[src/rtl/idex_pipe_stage.sv]
// ---------------------------------------------------------------------------
// idex_pipe_stage
//   ID/EX pipeline stage register with a valid/ready handshake on both sides,
//   a two-entry skid buffer (main + skid) and a flush input for squashing
//   wrong-path or excepting instructions. Because in_ready is a flop,
//   backpressure from execute never reaches decode combinationally.
//
// Ports
//   clk        rising-edge clock
//   rst        synchronous active-high reset (highest priority)
//   flush      squash every held entry
//   in_valid   decode presents an entry
//   in_ready   stage can accept an entry (registered)
//   in_data    NUM_FIELDS packed data words, field 0 in the LSBs
//   in_ctrl    control bundle
//   out_valid  execute-side entry valid (registered)
//   out_ready  execute accepts the presented entry
//   out_data   packed data words of the oldest entry
//   out_ctrl   control bundle of the oldest entry
//   stall_cnt  saturating count of cycles with out_valid=1 and out_ready=0
// ---------------------------------------------------------------------------
module idex_pipe_stage #(
  parameter int DATA_W      = 32,
  parameter int NUM_FIELDS  = 3,
  parameter int CTRL_W      = 16,
  parameter int ZERO_BUBBLE = 1,
  parameter int CNT_W       = 16
) (
  input  logic                         clk,
  input  logic                         rst,
  input  logic                         flush,
  input  logic                         in_valid,
  output logic                         in_ready,
  input  logic [NUM_FIELDS*DATA_W-1:0] in_data,
  input  logic [CTRL_W-1:0]            in_ctrl,
  output logic                         out_valid,
  input  logic                         out_ready,
  output logic [NUM_FIELDS*DATA_W-1:0] out_data,
  output logic [CTRL_W-1:0]            out_ctrl,
  output logic [CNT_W-1:0]             stall_cnt
);

  localparam int DW = NUM_FIELDS * DATA_W;

  typedef enum logic [1:0] {
    ST_EMPTY = 2'd0,
    ST_ONE   = 2'd1,
    ST_TWO   = 2'd2
  } state_t;

  state_t            state_r, state_s;
  logic [DW-1:0]     main_data_r, main_data_s;
  logic [CTRL_W-1:0] main_ctrl_r, main_ctrl_s;
  logic [DW-1:0]     skid_data_r, skid_data_s;
  logic [CTRL_W-1:0] skid_ctrl_r, skid_ctrl_s;
  logic              in_ready_r, in_ready_s;
  logic              out_valid_r, out_valid_s;
  logic [CNT_W-1:0]  stall_cnt_r;
  logic              push_s;
  logic              pop_s;

  // Handshake qualifiers, both built from registered readiness/validity.
  always_comb begin
    push_s = in_valid & in_ready_r;
    pop_s  = out_valid_r & out_ready;
  end

  // Next-state, storage update and registered-output precomputation.
  always_comb begin
    state_s     = state_r;
    main_data_s = main_data_r;
    main_ctrl_s = main_ctrl_r;
    skid_data_s = skid_data_r;
    skid_ctrl_s = skid_ctrl_r;

    case (state_r)
      ST_EMPTY: begin
        if (push_s) begin
          state_s     = ST_ONE;
          main_data_s = in_data;
          main_ctrl_s = in_ctrl;
        end else begin
          state_s = ST_EMPTY;
        end
      end
      ST_ONE: begin
        if (push_s && pop_s) begin
          state_s     = ST_ONE;
          main_data_s = in_data;
          main_ctrl_s = in_ctrl;
        end else if (push_s) begin
          state_s     = ST_TWO;
          skid_data_s = in_data;
          skid_ctrl_s = in_ctrl;
        end else if (pop_s) begin
          state_s = ST_EMPTY;
        end else begin
          state_s = ST_ONE;
        end
      end
      ST_TWO: begin
        // in_ready is low here, so no push can arrive.
        if (pop_s) begin
          state_s     = ST_ONE;
          main_data_s = skid_data_r;
          main_ctrl_s = skid_ctrl_r;
        end else begin
          state_s = ST_TWO;
        end
      end
      default: begin
        state_s = ST_EMPTY;
      end
    endcase

    // Flush overrides the handshake result; a same-cycle pop has already
    // been sampled by execute, and any same-cycle push is simply dropped.
    if (flush) begin
      state_s = ST_EMPTY;
      if (ZERO_BUBBLE != 0) begin
        main_data_s = {DW{1'b0}};
        main_ctrl_s = {CTRL_W{1'b0}};
        skid_data_s = {DW{1'b0}};
        skid_ctrl_s = {CTRL_W{1'b0}};
      end else begin
        main_data_s = main_data_r;
        main_ctrl_s = main_ctrl_r;
        skid_data_s = skid_data_r;
        skid_ctrl_s = skid_ctrl_r;
      end
    end else begin
      state_s = state_s;
    end

    // Clearing main whenever the stage drains keeps out_data/out_ctrl
    // driven straight from flops while still reading zero in a bubble.
    if ((ZERO_BUBBLE != 0) && (state_s == ST_EMPTY)) begin
      main_data_s = {DW{1'b0}};
      main_ctrl_s = {CTRL_W{1'b0}};
    end else begin
      main_data_s = main_data_s;
      main_ctrl_s = main_ctrl_s;
    end

    in_ready_s  = (state_s != ST_TWO);
    out_valid_s = (state_s != ST_EMPTY);
  end

  // State, storage and handshake flops; rst outranks flush and handshake.
  always_ff @(posedge clk) begin
    if (rst) begin
      state_r     <= ST_EMPTY;
      main_data_r <= {DW{1'b0}};
      main_ctrl_r <= {CTRL_W{1'b0}};
      skid_data_r <= {DW{1'b0}};
      skid_ctrl_r <= {CTRL_W{1'b0}};
      in_ready_r  <= 1'b1;
      out_valid_r <= 1'b0;
    end else begin
      state_r     <= state_s;
      main_data_r <= main_data_s;
      main_ctrl_r <= main_ctrl_s;
      skid_data_r <= skid_data_s;
      skid_ctrl_r <= skid_ctrl_s;
      in_ready_r  <= in_ready_s;
      out_valid_r <= out_valid_s;
    end
  end

  // Stall performance counter: saturates at all-ones, cleared only by rst.
  always_ff @(posedge clk) begin
    if (rst) begin
      stall_cnt_r <= {CNT_W{1'b0}};
    end else if (out_valid_r && !out_ready && (stall_cnt_r != {CNT_W{1'b1}})) begin
      stall_cnt_r <= stall_cnt_r + {{(CNT_W-1){1'b0}}, 1'b1};
    end else begin
      stall_cnt_r <= stall_cnt_r;
    end
  end

  assign in_ready  = in_ready_r;
  assign out_valid = out_valid_r;
  assign out_data  = main_data_r;
  assign out_ctrl  = main_ctrl_r;
  assign stall_cnt = stall_cnt_r;

endmodule
[config.mk]
export PLATFORM = ihp-sg13g2
export DESIGN_NAME = idex_pipe_stage
export DESIGN_NICKNAME = d
export VERILOG_FILES = /design/src/rtl/idex_pipe_stage.sv
export SDC_FILE = /design/constraint.sdc
export NUM_CORES = 1
export LEC_CHECK = 0
export BUFFER_PORTS_ARGS = -buffer_cell sg13g2_buf_4
export CAP_MARGIN = 20
export CORE_AREA = 18 18 331 210
export DETAILED_ROUTE_END_ITERATION = 6
export DIE_AREA = 0 0 349 228
export GPL_TIMING_DRIVEN = 0
export SYNTH_ARGS = -nofsm -noshare
export SYNTH_HDL_FRONTEND = slang
export SYNTH_SLANG_ARGS = --single-unit
[constraint.sdc]
create_clock -name clk -period 1.1 [get_ports clk]
set_clock_uncertainty 0.05 [all_clocks]
set_input_delay 0.22 -clock clk [delete_from_list [all_inputs] [get_ports clk]]
set_output_delay 0.22 -clock clk [all_outputs]
set_load 0.005 [all_outputs]
[ihp-sg13g2_excerpts/config.mk]
# Excerpt of ihp-sg13g2/config.mk
# The design's config.mk overrides what is set with ?=.
export DONT_USE_CELLS += \
sg13g2_lgcp_1 \
sg13g2_sighold \
sg13g2_slgcp_1 \
sg13g2_dfrbp_2
export MIN_ROUTING_LAYER    ?= Metal2
export MAX_ROUTING_LAYER    ?= Metal5
[ihp-sg13g2_excerpts/tech.lef]
# Excerpt of ihp-sg13g2/lef/sg13g2_tech.lef
LAYER Metal1
  TYPE ROUTING ;
  DIRECTION HORIZONTAL ;
  PITCH 0.42 ;
  WIDTH 0.16 ;
END Metal1
LAYER Metal2
  TYPE ROUTING ;
  DIRECTION VERTICAL ;
  PITCH 0.48 ;
  WIDTH 0.20 ;
END Metal2
LAYER Metal3
  TYPE ROUTING ;
  DIRECTION HORIZONTAL ;
  PITCH 0.42 ;
  WIDTH 0.20 ;
END Metal3
LAYER Metal4
  TYPE ROUTING ;
  DIRECTION VERTICAL ;
  PITCH 0.48 ;
  WIDTH 0.20 ;
END Metal4
LAYER Metal5
  TYPE ROUTING ;
  DIRECTION HORIZONTAL ;
  PITCH 0.42 ;
  WIDTH 0.20 ;
END Metal5
# Excerpt of ihp-sg13g2/lef/sg13g2_stdcell.lef
SITE CoreSite
  CLASS CORE ;
  SIZE 0.48 BY 3.78 ;
END CoreSite
[ihp-sg13g2_excerpts/setRC.tcl]
# Excerpt of ihp-sg13g2/setRC.tcl
# Resistance in kohm and capacitance in pF, per um of wire. Final timing uses extracted values instead.
set_layer_rc -layer Metal2 -resistance 2.53519E-03 -capacitance 1.69121E-04
set_layer_rc -layer Metal3 -resistance 1.54329E-03 -capacitance 1.82832E-04
set_layer_rc -layer Metal4 -resistance 6.31424E-04 -capacitance 1.66454E-04
set_layer_rc -layer Metal5 -resistance 6.84051E-04 -capacitance 8.57431E-05
set_wire_rc -signal -resistance 2.07259E-03 -capacitance 1.73072E-04
set_wire_rc -clock -resistance 2.48603E-03 -capacitance 1.44812E-04
[ihp-sg13g2_excerpts/cells.lib]
/* Parts of the Liberty data used for synthesis and timing (excerpt, values as in the source). It
   holds, for a selection of cell families, the type with the most instances after synthesis of the
   first run. It also covers part of the worst setup path after synthesis of the first run. Delay
   tables are given for some arcs of that path. Other cells, attributes and tables are omitted. */
/* ihp-sg13g2/lib/sg13g2_stdcell_typ_1p20V_25C.lib */
library (sg13g2_stdcell_typ_1p20V_25C) {
  delay_model : table_lookup;
  capacitive_load_unit (1,pf);
  leakage_power_unit : "1pW";
  time_unit : "1ns";
  voltage_unit : "1V";
  nom_temperature : 25;
  nom_voltage : 1.2;
  operating_conditions (sg13g2_stdcell_typ_1p20V_25C) {
    process : 1;
    temperature : 25;
    voltage : 1.2;
  }
  lu_table_template (TIMING_DELAY_7x7ds1) {
    variable_1 : input_net_transition;
    variable_2 : total_output_net_capacitance;
  }
  cell (sg13g2_a21oi_1) {
    area : 9.072;
    cell_leakage_power : 114.477;
    pin (Y) {
      direction : "output";
      function : "!((A1*A2)+B1)";
    }
    pin (A1) {
      direction : "input";
      capacitance : 0.00301392;
    }
    pin (A2) {
      direction : "input";
      capacitance : 0.00304949;
    }
    pin (B1) {
      direction : "input";
      capacitance : 0.00287829;
    }
  }
  cell (sg13g2_and4_1) {
    area : 14.5152;
    pin (X) {
      direction : "output";
      function : "(A*B*C*D)";
      timing () {
        related_pin : "D";
        timing_sense : positive_unate;
        timing_type : combinational;
        cell_rise (TIMING_DELAY_7x7ds1) {
          index_1 ("0.0186, 0.0966, 0.174, 0.3294, 0.6408, 1.263, 2.5074");
          index_2 ("0.001, 0.0234, 0.039, 0.0648, 0.108, 0.18, 0.3");
          values ( \
            "0.139669, 0.222515, 0.268042, 0.340424, 0.460277, 0.659686, 0.992166", \
            "0.167619, 0.250848, 0.296248, 0.368772, 0.488779, 0.688332, 1.02136", \
            "0.188147, 0.272422, 0.317811, 0.390374, 0.51056, 0.710065, 1.04319", \
            "0.219707, 0.306693, 0.352879, 0.425586, 0.545731, 0.74549, 1.07782", \
            "0.266848, 0.358678, 0.406037, 0.478739, 0.599117, 0.799065, 1.13135", \
            "0.328531, 0.433812, 0.482444, 0.556144, 0.67682, 0.876498, 1.209", \
            "0.406744, 0.535035, 0.590055, 0.667628, 0.790693, 0.991839, 1.32368" \
          );
        }
      }
    }
    pin (A) {
      direction : "input";
      capacitance : 0.00236977;
    }
    pin (B) {
      direction : "input";
      capacitance : 0.00249579;
    }
    pin (C) {
      direction : "input";
      capacitance : 0.00249119;
    }
    pin (D) {
      direction : "input";
      capacitance : 0.00249915;
    }
  }
  cell (sg13g2_buf_4) {
    area : 14.5152;
    pin (X) {
      direction : "output";
      function : "A";
      timing () {
        related_pin : "A";
        timing_sense : positive_unate;
        timing_type : combinational;
        cell_rise (TIMING_DELAY_7x7ds1) {
          index_1 ("0.0186, 0.0966, 0.174, 0.3294, 0.6408, 1.263, 2.5074");
          index_2 ("0.001, 0.0936, 0.156, 0.2592, 0.432, 0.72, 1.2");
          values ( \
            "0.0708627, 0.146472, 0.190494, 0.262318, 0.382614, 0.582578, 0.915767", \
            "0.112562, 0.189354, 0.233147, 0.305124, 0.425221, 0.625319, 0.958699", \
            "0.142069, 0.221334, 0.264958, 0.336668, 0.456993, 0.657009, 0.989728", \
            "0.186016, 0.270647, 0.313167, 0.384914, 0.504516, 0.704125, 1.03711", \
            "0.250398, 0.343617, 0.387176, 0.458528, 0.576566, 0.774763, 1.10751", \
            "0.343592, 0.452729, 0.497676, 0.567669, 0.685707, 0.882699, 1.21466", \
            "0.476174, 0.609273, 0.659483, 0.731131, 0.84833, 1.04444, 1.3752" \
          );
        }
      }
    }
    pin (A) {
      direction : "input";
      capacitance : 0.00370215;
    }
  }
  cell (sg13g2_dfrbpq_1) {
    area : 48.9888;
    cell_leakage_power : 510.516;
    pin (Q) {
      direction : "output";
      function : "IQ";
      timing () {
        related_pin : "CLK";
        timing_sense : non_unate;
        timing_type : rising_edge;
        cell_rise (TIMING_DELAY_7x7ds1) {
          index_1 ("0.0186, 0.0966, 0.174, 0.3294, 0.6408, 1.263, 2.5074");
          index_2 ("0.001, 0.0234, 0.039, 0.0648, 0.108, 0.18, 0.3");
          values ( \
            "0.156312, 0.221556, 0.264872, 0.336742, 0.456284, 0.655461, 0.98727", \
            "0.193883, 0.259702, 0.303134, 0.374646, 0.494267, 0.693571, 1.02603", \
            "0.219552, 0.28525, 0.328671, 0.400172, 0.519756, 0.718981, 1.05283", \
            "0.258003, 0.323679, 0.367198, 0.438686, 0.558207, 0.75734, 1.0894", \
            "0.313349, 0.378983, 0.422406, 0.494019, 0.613563, 0.812697, 1.14462", \
            "0.389671, 0.455303, 0.498808, 0.570266, 0.689911, 0.889149, 1.22102", \
            "0.492522, 0.55849, 0.601935, 0.673454, 0.793027, 0.992345, 1.32417" \
          );
        }
      }
    }
    pin (CLK) {
      direction : "input";
      capacitance : 0.00276968;
    }
    pin (D) {
      direction : "input";
      capacitance : 0.00141962;
    }
    pin (RESET_B) {
      direction : "input";
      capacitance : 0.00508666;
    }
    ff (IQ,IQN) {
      clear : "RESET_B'";
      clocked_on : "CLK";
      next_state : "D";
    }
  }
  cell (sg13g2_mux2_1) {
    area : 18.144;
    cell_leakage_power : 246.339;
    pin (X) {
      direction : "output";
      function : "(!S*A0)+(S*A1)";
    }
    pin (A0) {
      direction : "input";
      capacitance : 0.00278055;
    }
    pin (A1) {
      direction : "input";
      capacitance : 0.00288461;
    }
    pin (S) {
      direction : "input";
      capacitance : 0.00505031;
    }
  }
  cell (sg13g2_nand2_1) {
    area : 7.2576;
    cell_leakage_power : 81.2456;
    pin (Y) {
      direction : "output";
      function : "!(A*B)";
    }
    pin (A) {
      direction : "input";
      capacitance : 0.00288593;
    }
    pin (B) {
      direction : "input";
      capacitance : 0.00297812;
    }
  }
}
---- Word level (Yosys, flattened, before mapping) ----
Index checks and enable logic that the tools add are counted.
operators by class
  add/subtract/negate cells ............... 1
  equality and inequality tests ........... 7
  mux-type cells .......................... 15
  bitwise gates (word level) .............. 3
  reductions and logical operators ........ 12
operators with widths
  kind                     count
  $mux W96                 3
  $pmux W96 S3             1
  $mux W16                 3
  $pmux W16 S3             1
  $add A16 B1 Y16 const B  1
  $ne A16 B16 Y1 const B   1
  $mux W2                  4
  $ne A2 B2 Y1 const B     4
  $pmux W2 S3              1
  $logic_not A2 Y1         2
  $reduce_and A4 Y1        1
  $logic_and A1 B1 Y1      3
  $reduce_and A3 Y1        1
  $reduce_bool A3 Y1       1
  $reduce_or A3 Y1         1
  $and A1 B1 Y1            2
  $eq A2 B1 Y1 const B     1
  $eq A2 B2 Y1 const B     1
  $mux W1                  2
  $reduce_bool A2 Y1       1
  $reduce_or A2 Y1         1
  $logic_not A1 Y1         1
  $not A1 Y1               1
storage, ports and cells
  bits in registers ....................... 244
  input port bits ......................... 117
  output and inout bits ................... 130

---- Logic depth before layout (Yosys ltp) ----
Gate-level depths: netlist of the first run.
  depth after elaboration ................. 8
  gate-level depth with buffers ........... 8

---- Worst setup path before layout of the first run ----
OpenSTA, ideal clock, no wires.
  path kind ............................... flip-flop to flip-flop
  start point ............................. reg stall_cnt_r[1], in the netlist stall_cnt[1]
  end point ............................... reg stall_cnt_r[14], in the netlist stall_cnt[14]
  arrival ................................. 0.892 ns
  data required time ...................... 0.924 ns
  setup slack ............................. 0.032 ns
  cell stages (with the launch flop) ...... 7
  buffers on the path ..................... 2
  clock period less this slack ............ 1.068 ns
  cell sequence ........................... dfrbpq_1 > and4_1 > buf_4 > and4_1 > buf_1 > and4_1 > nor3_1
between the ends
  longest elaborated chain between the ends .. 2
  elaborated cells on any way between the ends .. 3
  classes of those cells .................. add/sub (1); eq/ne (1); reduce/logical (1)
ends and longest elaborated chain
  element                                                                  RTL line  RTL
  start: declaration                                                       58        logic [CNT_W-1:0] stall_cnt_r;
  start signal: assignment                                                 173       stall_cnt_r <= {CNT_W{1'b0}};
  start signal: assignment                                                 175       stall_cnt_r <= stall_cnt_r + {{(CNT_W-1){1'b0}}, 1'b1};
  start signal: assignment                                                 177       stall_cnt_r <= stall_cnt_r;
  parallel branches: the longest is 2 deep, another holds $add A16 B1 Y16  n/a
Several ways; the timed one is not identified.
A chain may end at the register's enable or synchronous reset.

---- Worst setup path after layout of the first run ----
  start point ............................. reg state_r[1]
  end point ............................... reg skid_data_r[7]
between the ends
  longest elaborated chain between the ends .. 2
ends and longest elaborated chain
  element                             RTL line  RTL
  start: declaration                  51        state_t state_r, state_s;
  start signal: assignment            160       state_r <= state_s;
  $eq A2 B1 Y1                        76        case (state_r)
  $reduce_and A3 Y1 (no source line)  n/a
  end signal: assignment              155       skid_data_r <= {DW{1'b0}};
  end signal: assignment              163       skid_data_r <= skid_data_s;
  end: declaration                    54        logic [DW-1:0] skid_data_r, skid_data_s;
Every way passes these cells.

---- Cells and area after synthesis of the first run, for the excerpt's cell types ----
cells by type
  cell type                      count  area of all instances (um^2)
  dfrbpq_1                       244    11,953.3
  a21oi_1                        239    2,168.2
  mux2_1                         122    2,213.6
  nand2_1                        118    856.4
  buf_4                          19     275.8
  and4_1                         5      72.6
  types not in the excerpt (25)  532    5,822.4
  all cells                      1,279  23,362.2

---- Worst setup path after synthesis of the first run, arc by arc ----
OpenSTA, ideal clock, no wires.
launch
  path kind ............................... flip-flop to flip-flop
  launch clock arrival .................... 0.0000 ns
arcs
  cell type  arc       edge in and out  input slew (ns)  fanout  load (pF)  cell delay (ns)
  dfrbpq_1   CLK to Q  rise to rise     0.0000           6       0.0191     0.1998
  and4_1     B to X    rise to rise     0.0865           1       0.0039     0.1639
  buf_4      A to X    rise to rise     0.0428           9       0.0258     0.1042
  and4_1     A to X    rise to rise     0.0435           1       0.0023     0.1282
  buf_1      A to X    rise to rise     0.0364           5       0.0151     0.0988
  and4_1     D to X    rise to rise     0.0712           1       0.0030     0.1659
  nor3_1     C to Y    rise to fall     0.0394           1       0.0014     0.0312
end of the path
  arrival ................................. 0.8919 ns
  data required time ...................... 0.9237 ns
  setup slack ............................. 0.0318 ns

==> impl_metrics.csv, run 1 <==
group,metric,value,unit
run_status,status,"complete, but fails checks",
run_status,violations,"setup timing",
die,taps,0,
critical_path,crit_chain,"nand3b_1 -> buf_4 -> nor3_2 -> buf_8 -> buf_16 -> buf_16 -> buf_16 -> buf_8 -> buf_8 -> nand2_1 -> a21oi_1",
die,row_count,50,
layout,layout_commonest_cell,"buf_4",
yosys,synth_ff_type,"dfrbpq_1",
global_route,grt_antenna_before_repair,0,
run,cap_violations,0,
critical_path,rr_startpoint,"state_r[1]",
sta,rsz0062_at_grt,"true",
detailed_routing,drt-vias-per-instance,5.796,
detailed_routing,drc,0,
critical_path,rr_endpoint,"skid_data_r[7]",
clock_tree,cts_tree,"done",
global_route,grt_max_degree,9,
die,initial_core_util,0.3956,
clock_tree,cts_buffers,40,
yosys,synth_cell_types,31,
layout,fillers,2848,
critical_path,startpoint,"state_r[1]",
layout,fin_nets,2103,
global_route,overflow,0,
die,ioPinCount,247,
die,die-area,79570,um2
die,core_area,59060,um2
sta,tightestPinTransition,0.2865,ns
critical_path,critical_path_required,1.19,ns
place,place.port_buffers,245,
critical_path,cp_data_arrival_time,1.42,ns
global_route,grt_pass1_wl,93.54,mm
layout,drive_gt1_frac,0.3968,
clock_tree,htree_levels,3,
sta,max_slew_margin,0.8857,
critical_path,criticalPathCategory,"reg -> reg",
place,placed_area,29610,um2
yosys,synth_compound_area_frac,0.09754,
detailed_routing,wire_per_inst,32.92,um
pwr,max-vdd-ir-drop,33.64,mV
yosys,synth_comb_area_leader,"simple AND/OR/NAND/NOR gates",
global_route,gr-usage-all-layers,0.1027,
hold_path,hold_depth,3,
layout,ff_latch_area,11970,um2
pwr,leakage,1778,nW
die,die_w,349,um
yosys,synth-seq-area-share,0.5117,
critical_path,cp-start-kind,"flip-flop",
global_route,first_global_vias,12190,
pwr,powerDensity,636.8,nW/um2
yosys,synth.area.mux_share,0.09475,
layout,syn2layout_area_growth,56.45,%
sta,fanout_violations,0,
yosys,syn_area_per_cell,18.27,um2
yosys,synthCells,1279,
pwr,totalPowerFinal,0.02327,W
clock_tree,clk_root_buffer_cell,"buf_16",
detailed_routing,postRouteAntennaNets,0,
sta,finalHoldViolations,0,
critical_path,worstSetupEndpointType,"flip-flop",
place,dp_hpwl,49.49,mm
clock_tree,insertion_delay,0.27,ns
sta,slew_viol_final,0,
layout,mostFrequentLayoutCells,"277 x buf_4, 244 x tiehi, 236 x dfrbpq_1",
critical_path,slowest_stage,"dfrbpq_2",
sta,hold-worst-slack,0.07153,ns
sta,finalCriticalPeriod,1.336,ns
sta,finalCritPeriodShare,1.215,
yosys,synth_area,23360,um2
hold_path,min-delay-start,"in_data[90]",
place,gp_congestion,0.5085,
detailed_routing,via_count,11510,
clock_tree,clock_sinks,244,
critical_path,crit_fanout,8,
sta,max_freq,0.7484,GHz
detailed_routing,drt_first_pass_iters,5,
sta,setup_viol,240,
layout,multi_input_area,10770,um2
layout,final_cells,1986,
yosys,synth-xor-area-share,0,
layout,antenna_cells,0,
die,die_y,228,um
detailed_routing,drt_iter0_markers,503,
detailed_routing,drt_wl_total,65.39,mm
clock_tree,clock_path_buffers,3,
critical_path,cpPeakStageDelay,0.18,ns
yosys,yosysWarnings,1,
yosys,synth_seq_cells,244,
hold_path,hold_class,"in -> reg",
critical_path,worstRegToRegCells,11,
layout,design_area,36550,um2
yosys,yosys.area_share.simple,0.2042,
clock_tree,clk_pin_slew,0.03,ns
place,dp_cells,1895,
sta,setup_tns,-38.01,ns
critical_path,ff2ff_setup_slack,-0.24,ns
hold_path,hold_end,"skid_data_r[90]",
sta,timing.final.ws_setup,-0.2361,ns
-- logic make-up after synthesis --
kind of cell | Yosys count
flip-flops | 244
buffers and inverters | 142
other | 1
multiplexers | 122
AO/OA/AOI/OAI | 249
AND/OR/NAND/NOR | 521
-- sequential cells by signal (all words and copies together) (netlist names) --
signal / flops
stall_cnt: 16
state_r: 2
out_valid: 1
in_ready: 1
skid_ctrl_r: 16
skid_data_r: 96
out_data: 96
out_ctrl: 16
-- synthesized netlist by cell type, drive strengths merged, types with 3 or more instances --
cell / number / area share
dfrbpq: 244 / 0.51
nand3: 7 / 0.0027
nor3: 116 / 0.046
inv: 3 / 0.00070
nand4: 6 / 0.0028
nand2b: 115 / 0.045
o21ai: 5 / 0.0019
or2: 3 / 0.0012
buf: 139 / 0.091
and2: 6 / 0.0023
nand2: 118 / 0.037
mux2: 122 / 0.095
nor2: 16 / 0.0050
nor4: 113 / 0.053
and4: 5 / 0.0031
a21oi: 240 / 0.093
nor2b: 11 / 0.0043
-- metrics by stage --
step,setup slack (ns),util
floorplan,0.03175,-
global placement,-0.2793,0.4857
detailed placement,-1.322,0.5014
CTS,-0.2524,0.5805
global route,-0.3027,0.6189
finish,-0.2361,0.6189
-- report_power, final --
group          total [W]  internal [W]  switching [W]
sequential        0.0123        0.0122      0.0000765
combinational    0.00263       0.00145        0.00118
clock            0.00832       0.00543        0.00289
total             0.0233        0.0191        0.00415
-- worst max-delay path by stage --
stage / endpoint / cells past startpoint
floorplan: stall_cnt[14] / 6
global placement: out_data[47] / 6
detailed placement: skid_data_r[22] / 12
CTS: skid_data_r[26] / 11
global route: out_data[48] / 10
finish: skid_data_r[7] / 11
-- what timing repair did --
| item | CTS | global route |
|---|---|---|
| hold buffers | 0 | 0 |
| setup endpoints to repair | 244 | 244 |
| setup buffers | 24 | 33 |
| gates resized for setup | 400 | 260 |
| pin swaps | 95 | 111 |
-- layout make-up --
cell class,instances,share of cell area
sequential,244,0.3274
buffer,132,0.07838
multi-input combinational,892,0.2946
clock inverter,1,0.0002978
inverter,3,0.0004468
timing repair buffer,429,0.1995
clock buffer,41,0.05088
tie,244,0.04845
-- worst max-delay path, delay by kind of cell (launching register included) --
family	cells	cell delay (ns)
and+or+nand+nor	3	0.27
buffers and inverters	7	0.62
AOI/OAI and AO/OA	1	0.08
DFF	1	0.18
-- layer usage --
metal	up-vias	routed length [um]	global-route usage
Metal1	5951	-	-
Metal2	5398	33330	0.2339
Metal3	156	31070	0.1819
Metal4	6	943	0
Metal5	-	43	0
No activity file was read; power rests on OpenSTA's default activity.
==> inputs of run 2 (changes only) <==
Settings changed: CORE_AREA 18 18 331 210 to 18 18 296 188, DIE_AREA 0 0 349 228 to 0 0 314 206, PLACE_DENSITY set to 0.78.
==> run 2 against run 1 <==
The run still ends with setup timing unresolved. Sequential share of layout area decreased by 3.0 points. Register-to-register slack got worse by 0.14 ns. Cell area increased by 10%. Global-route usage increased by 3.5 points. Non-clock buffer count increased by 39. Clock power increased by 1%. Cell count increased by 2.0%. Combinational power increased by 27%. First-iteration DRC count increased by 89%. Sequential cell count unchanged. Power increased by 3.6%. Largest cell class is now buffers. Highest routed layer unchanged.
==> impl_metrics.csv, run 2 (synthesized netlist as in run 1, its figures left out) <==
group,metric,value,unit
die,die-area,64680,um2
pwr,comb_power_share,0.139,
pwr,max-vdd-ir-drop,13.61,mV
detailed_routing,drt-vias-per-instance,6.754,
layout,ff_latch_area,11980,um2
pwr,p_sw_frac,0.1912,
die,taps,0,
critical_path,rr_endpoint,"out_data[9]",
clock_tree,cts_tree,"done",
place,place.port_buffers,245,
run,cap_violations,0,
pwr,p_clk_frac,0.349,
layout,multi_input_area,12160,um2
layout,antenna_cells,0,
critical_path,crit_fanout,8,
critical_path,critical_path_required,1.13,ns
clock_tree,clk_pin_slew,0.03,ns
global_route,grt_max_degree,9,
run_status,violations,"setup timing",
detailed_routing,via_count,13680,
sta,finalCritPeriodShare,1.342,
layout,drive_gt1_frac,0.5062,
place,gp_congestion,0.5151,
detailed_routing,drt_wl_total,82.40,mm
layout,syn2layout_area_growth,72.41,%
hold_path,min-delay-start,"in_data[90]",
critical_path,slowest_stage,"nor4_1",
run_status,status,"complete, but fails checks",
detailed_routing,drt_first_pass_iters,4,
detailed_routing,routedLengthmetal2,41.63,mm
critical_path,cpPeakStageDelay,0.21,ns
detailed_routing,metal3_length,33.94,mm
global_route,gr-usage-all-layers,0.1378,
detailed_routing,postRouteAntennaNets,0,
clock_tree,clock_path_buffers,3,
global_route,first_global_vias,13040,
detailed_routing,metal4_length,6.577,mm
sta,finalHoldViolations,0,
critical_path,rr_startpoint,"state_r[1]",
detailed_routing,wire_per_inst,40.69,um
layout,fillers,1153,
global_route,grt_pass1_wl,102.8,mm
die,initial_core_util,0.5063,
clock_tree,insertion_delay,0.26,ns
layout,layout_commonest_cell,"buf_4",
clock_tree,cts-hold-fix-buffers,0,
sta,timing.final.ws_setup,-0.3762,ns
sta,max_freq,0.6774,GHz
die,die_y,206,um
critical_path,ff2ff_setup_slack,-0.38,ns
critical_path,critical_path.most_common_cell,"buf_16",
sta,fanout_violations,0,
critical_path,worstRegToRegCells,10,
die,row_count,44,
critical_path,cp-start-kind,"flip-flop",
clock_tree,clock_sinks,244,
clock_tree,clk_root_buffer_cell,"buf_16",
layout,final_cells,2025,
global_route,overflow,0,
sta,tightestPinTransition,0.3352,ns
critical_path,cpLargestDelayFamily,"buffers and inverters",
critical_path,crit_chain,"nand3b_1 -> buf_2 -> a21o_1 -> buf_8 -> buf_16 -> buf_16 -> buf_16 -> buf_16 -> a21oi_2 -> nor4_1",
detailed_routing,drc,0,
critical_path,criticalPathCategory,"reg -> reg",
pwr,totalPowerFinal,0.02411,W
die,core_area,46140,um2
sta,slew_viol_final,0,
pwr,p_int,0.01950,W
sta,finalCriticalPeriod,1.476,ns
pwr,powerDensity,598.6,nW/um2
critical_path,worstSetupEndpointType,"flip-flop",
detailed_routing,drt_iter0_markers,953,
layout,fin_nets,2142,
layout,final_core_util,0.8729,
sta,max_slew_margin,0.8663,
place,dp_hpwl,46.91,mm
clock_tree,htree_levels,3,
pwr,switching_power,0.004611,W
pwr,seq_power_share,0.512,
critical_path,critical_path_buf_inv_count,6,
sta,setup_viol,244,
pwr,leakage,913.6,nW
sta,rsz0062_at_grt,"true",
clock_tree,cts_buffers,40,
die,die_w,314,um
layout,mostFrequentLayoutCells,"265 x buf_4, 244 x tiehi, 229 x dfrbpq_1",
place,dp_cells,1895,
global_route,grt_antenna_before_repair,0,
hold_path,hold_class,"in -> reg",
die,ioPinCount,247,
critical_path,cp_data_arrival_time,1.51,ns
hold_path,hold_end,"skid_data_r[90]",
hold_path,hold_depth,3,
place,pre_cts_slack,-1.223,ns
## run 2: changes by cell type in the layout (fill, tap and decap cells not counted), moves of 20 or more
cell,change
a21oi_1,-87
a21oi_2,+87
buf_16,+75
nor3_1,-57
nor3_2,+57
buf_8,-45
nor4_1,-36
nor4_2,+36
nand2_1,-27
nand2_2,+27
buf_1,+20
## run 2: what timing repair did
item | 4_1_cts | 5_1_grt
endpoints found under the hold margin | 0 | 0
gates resized for setup | 732 | 295
pin swaps | 171 | 188
endpoints found under the setup margin | 244 | 244
setup buffers | 71 | 51
## run 2: how the worst max path moves through the flow
stage                  from              end  slack (ns)  cells after the start
2_1_floorplan  stall_cnt[1]    stall_cnt[14]        0.03                      6
3_3_place_gp            rst     out_data[46]       -0.25                      6
3_5_place_dp       in_valid   skid_data_r[5]       -1.22                     12
4_1_cts          state_r[1]  skid_data_r[37]       -0.24                     11
5_1_grt          state_r[1]     out_data[90]       -0.44                     10
6_report         state_r[1]      out_data[9]       -0.38                     10
## run 2: area by class of cell
class | instances | area share
buffer | 114 | 0.07527
clock buffer | 41 | 0.04617
clock inverter | 1 | 0.0002703
inverter | 3 | 0.0004054
multi-input combinational | 892 | 0.3020
sequential | 244 | 0.2974
tie | 244 | 0.04397
timing repair buffer | 486 | 0.2345
## run 2: through the flow
step | cell area [um2] | hold slack [ns] | setup TNS (ns)
2_1_floorplan | 25130 | 0.2319 | 0
3_3_place_gp | 28680 | 0.2414 | -39.78
3_5_place_dp | 29610 | 0.2411 | -189.41
4_1_cts | 37530 | 0.05033 | -38.30
5_1_grt | 40280 | 0.05208 | -72.63
6_report | 40280 | 0.08046 | -59.83
## run 2: worst min-delay path: stages
cell	delay, ns
buf_4	0.06
nand2_2	0.03
a21oi_2	0.04
## run 2: power groups by stage
stage	logic (W)	clock network, W	registers [W]
global placement	0.00170	0	0.0124
floorplan	0.00102	0	0.0124
global route	0.00347	0.00867	0.0123
detailed placement	0.00184	0	0.0124
CTS	0.00276	0.00822	0.0123
finish	0.00335	0.00842	0.0123
## run 2: routing by layer
metal,global-route usage,vias up,share of wire
Metal1,-,6024,-
Metal2,0.3374,6747,0.51
Metal3,0.2171,877,0.41
Metal4,0.01102,29,0.080
Metal5,0,-,0.0032
==> inputs of run 3 (changes only) <==
Clock period 1.1 ns to 1.35 ns, I/O delays scaled along.
==> run 3 against run 2 <==
The run now ends clean. Critical path depth up 1. Sequential power shrank 19%. Register-to-register slack improved by 0.38 ns. Die area is the same. Largest cell class is now sequential cells. Critical path type unchanged. Sequential share of layout area up 4.7 points. Critical endpoint is now skid_data_r[6]. Setup slack improved by 0.38 ns.
==> impl_metrics.csv, run 3 (synthesized netlist as in run 1, its figures left out) <==
group,metric,value,unit
pwr,p_sw_frac,0.1718,
sta,fanout_violations,0,
detailed_routing,drt_wl_total,61.55,mm
sta,finalCriticalPeriod,1.348,ns
sta,hold-worst-slack,0.1328,ns
pwr,seq_power_share,0.539,
critical_path,cp-start-kind,"flip-flop",
die,row_count,44,
critical_path,criticalPathCategory,"reg -> reg",
hold_path,hold_class,"in -> reg",
sta,rsz0062_at_grt,"true",
detailed_routing,wire_per_inst,31.40,um
run_status,status,"finished clean",
sta,tightestPinTransition,0.2700,ns
hold_path,hold_end,"skid_data_r[12]",
layout,ff_latch_area,11970,um2
die,core_area,46140,um2
detailed_routing,top_layer,"Metal5",
layout,antenna_cells,0,
clock_tree,cts-hold-fix-buffers,0,
pwr,p_clk_frac,0.358,
sta,setup_viol,0,
sta,max_freq,0.7418,GHz
global_route,gr-usage-all-layers,0.1187,
critical_path,worstRegToRegCells,11,
die,initial_core_util,0.5063,
detailed_routing,drt-vias-per-instance,5.968,
pwr,p_int,0.01543,W
detailed_routing,metal3_length,28.41,mm
die,taps,0,
global_route,grt_max_degree,9,
layout,drive_gt1_frac,0.3515,
pwr,comb_power_share,0.103,
sta,finalCritPeriodShare,0.9985,
layout,design_area,34760,um2
detailed_routing,drc,0,
critical_path,cp_data_arrival_time,1.43,ns
clock_tree,insertion_delay,0.26,ns
global_route,overflow,0,
sta,finalHoldViolations,0,
critical_path,critical_path_required,1.43,ns
layout,mostFrequentLayoutCells,"280 x buf_4, 244 x tiehi, 236 x dfrbpq_1",
critical_path,worstSetupEndpointType,"flip-flop",
place,placed_area,29610,um2
global_route,grt_antenna_before_repair,0,
die,die_w,314,um
layout,fin_nets,2077,
sta,setup_tns,0,ns
clock_tree,clk_pin_slew,0.03,ns
layout,final_core_util,0.7533,
clock_tree,cts_buffers,40,
die,die_y,206,um
clock_tree,clock_path_buffers,3,
hold_path,hold_depth,3,
die,die-area,64680,um2
place,place.port_buffers,245,
run,cap_violations,0,
clock_tree,clk_root_buffer_cell,"buf_16",
clock_tree,clock_sinks,244,
place,dp_hpwl,46.91,mm
layout,fillers,1817,
layout,multi_input_area,10220,um2
pwr,max-vdd-ir-drop,8.230,mV
critical_path,crit_fanout,8,
clock_tree,htree_levels,3,
detailed_routing,postRouteAntennaNets,0,
hold_path,min-delay-start,"in_data[12]",
global_route,first_global_vias,12280,
detailed_routing,metal4_length,2.269,mm
place,dp_cells,1895,
place,gp_congestion,0.5151,
global_route,grt_pass1_wl,89.68,mm
detailed_routing,routedLengthmetal2,30.85,mm
clock_tree,cts_tree,"done",
detailed_routing,via_count,11700,
detailed_routing,drt_first_pass_iters,5,
critical_path,rr_startpoint,"state_r[1]",
detailed_routing,drt_iter0_markers,562,
pwr,switching_power,0.003202,W
pwr,leakage,1067,nW
layout,syn2layout_area_growth,48.79,%
die,ioPinCount,247,
critical_path,rr_endpoint,"skid_data_r[6]",
sta,slew_viol_final,0,
critical_path,ff2ff_setup_slack,0.002,ns
layout,layout_commonest_cell,"buf_4",
layout,final_cells,1960,
sta,max_slew_margin,0.8923,
pwr,powerDensity,536.1,nW/um2
run 3: changes by cell type in the layout (fill, tap and decap cells not counted), moves of 23 or more:
| cell | previous run | this run |
|---|---|---|
| nand2_2 | 91 | 56 |
| a21oi_1 | 38 | 161 |
| nand2_1 | 27 | 62 |
| nor3_2 | 61 | 5 |
| nor4_2 | 94 | 29 |
| nor3_1 | 55 | 111 |
| nor4_1 | 19 | 84 |
| a21oi_2 | 202 | 79 |
| buf_16 | 168 | 83 |
| buf_2 | 39 | 68 |
| buf_1 | 90 | 67 |
run 3: cell type report:
type | instances | area share
tie cells | 244 | 0.05094
repair buffers | 400 | 0.1825
clock buffers | 41 | 0.05350
clock inverters | 1 | 0.0003132
inverters | 3 | 0.0004698
flip-flops and latches | 244 | 0.3443
plain buffers | 135 | 0.07386
multi-input cells | 892 | 0.2941
run 3: worst max-delay path by stage:
stage | start | to | slack [ns] | cells past startpoint
2_1_floorplan | in_valid | out_ctrl[0] | 0.24 | 8
4_1_cts | state_r[1] | skid_data_r[5] | -0.01 | 11
6_report | state_r[1] | skid_data_r[6] | 0.002 | 11
3_3_place_gp | rst | out_data[46] | -0.05 | 6
5_1_grt | state_r[1] | skid_data_r[77] | -0.07 | 11
3_5_place_dp | in_valid | skid_data_r[5] | -1.02 | 12
run 3: worst max-delay path: stages (launching register included):
cell and delay [ns]:
dfrbpq_2 0.19, nand3b_1 0.12, buf_4 0.11, nor3_2 0.10
buf_8 0.11, buf_16 0.08, buf_16 0.07, buf_16 0.09
buf_8 0.09, buf_8 0.09, nand2_1 0.07, a21oi_2 0.06
run 3: power groups by stage:
stage | clock network, W | logic (W) | registers (W)
after global placement | 0 | 0.00138 | 0.0101
final | 0.00668 | 0.00191 | 0.0100
after detailed placement | 0 | 0.00150 | 0.0101
after floorplan | 0 | 0.000831 | 0.0101
after CTS | 0.00669 | 0.00165 | 0.0100
after global routing | 0.00695 | 0.00204 | 0.0100
run 3: stage by stage:
stage               setup slack, ns  total power (W)
finish                     0.001984          0.01864
global route               -0.07175          0.01904
CTS                        -0.01152          0.01838
detailed placement           -1.023          0.01161
global placement           -0.04881          0.01149
floorplan                    0.2444          0.01092
run 3: metal layers:
metal	vias up	global-route usage
Metal1	5873	-
Metal5	-	0
Metal2	5473	0.2755
Metal3	349	0.2042
Metal4	2	0.002537
run 3: timing repair:
item,CTS,global route
pin swaps,31,82
setup buffers,10,17
setup endpoints to repair,234,218
resized for setup,228,236
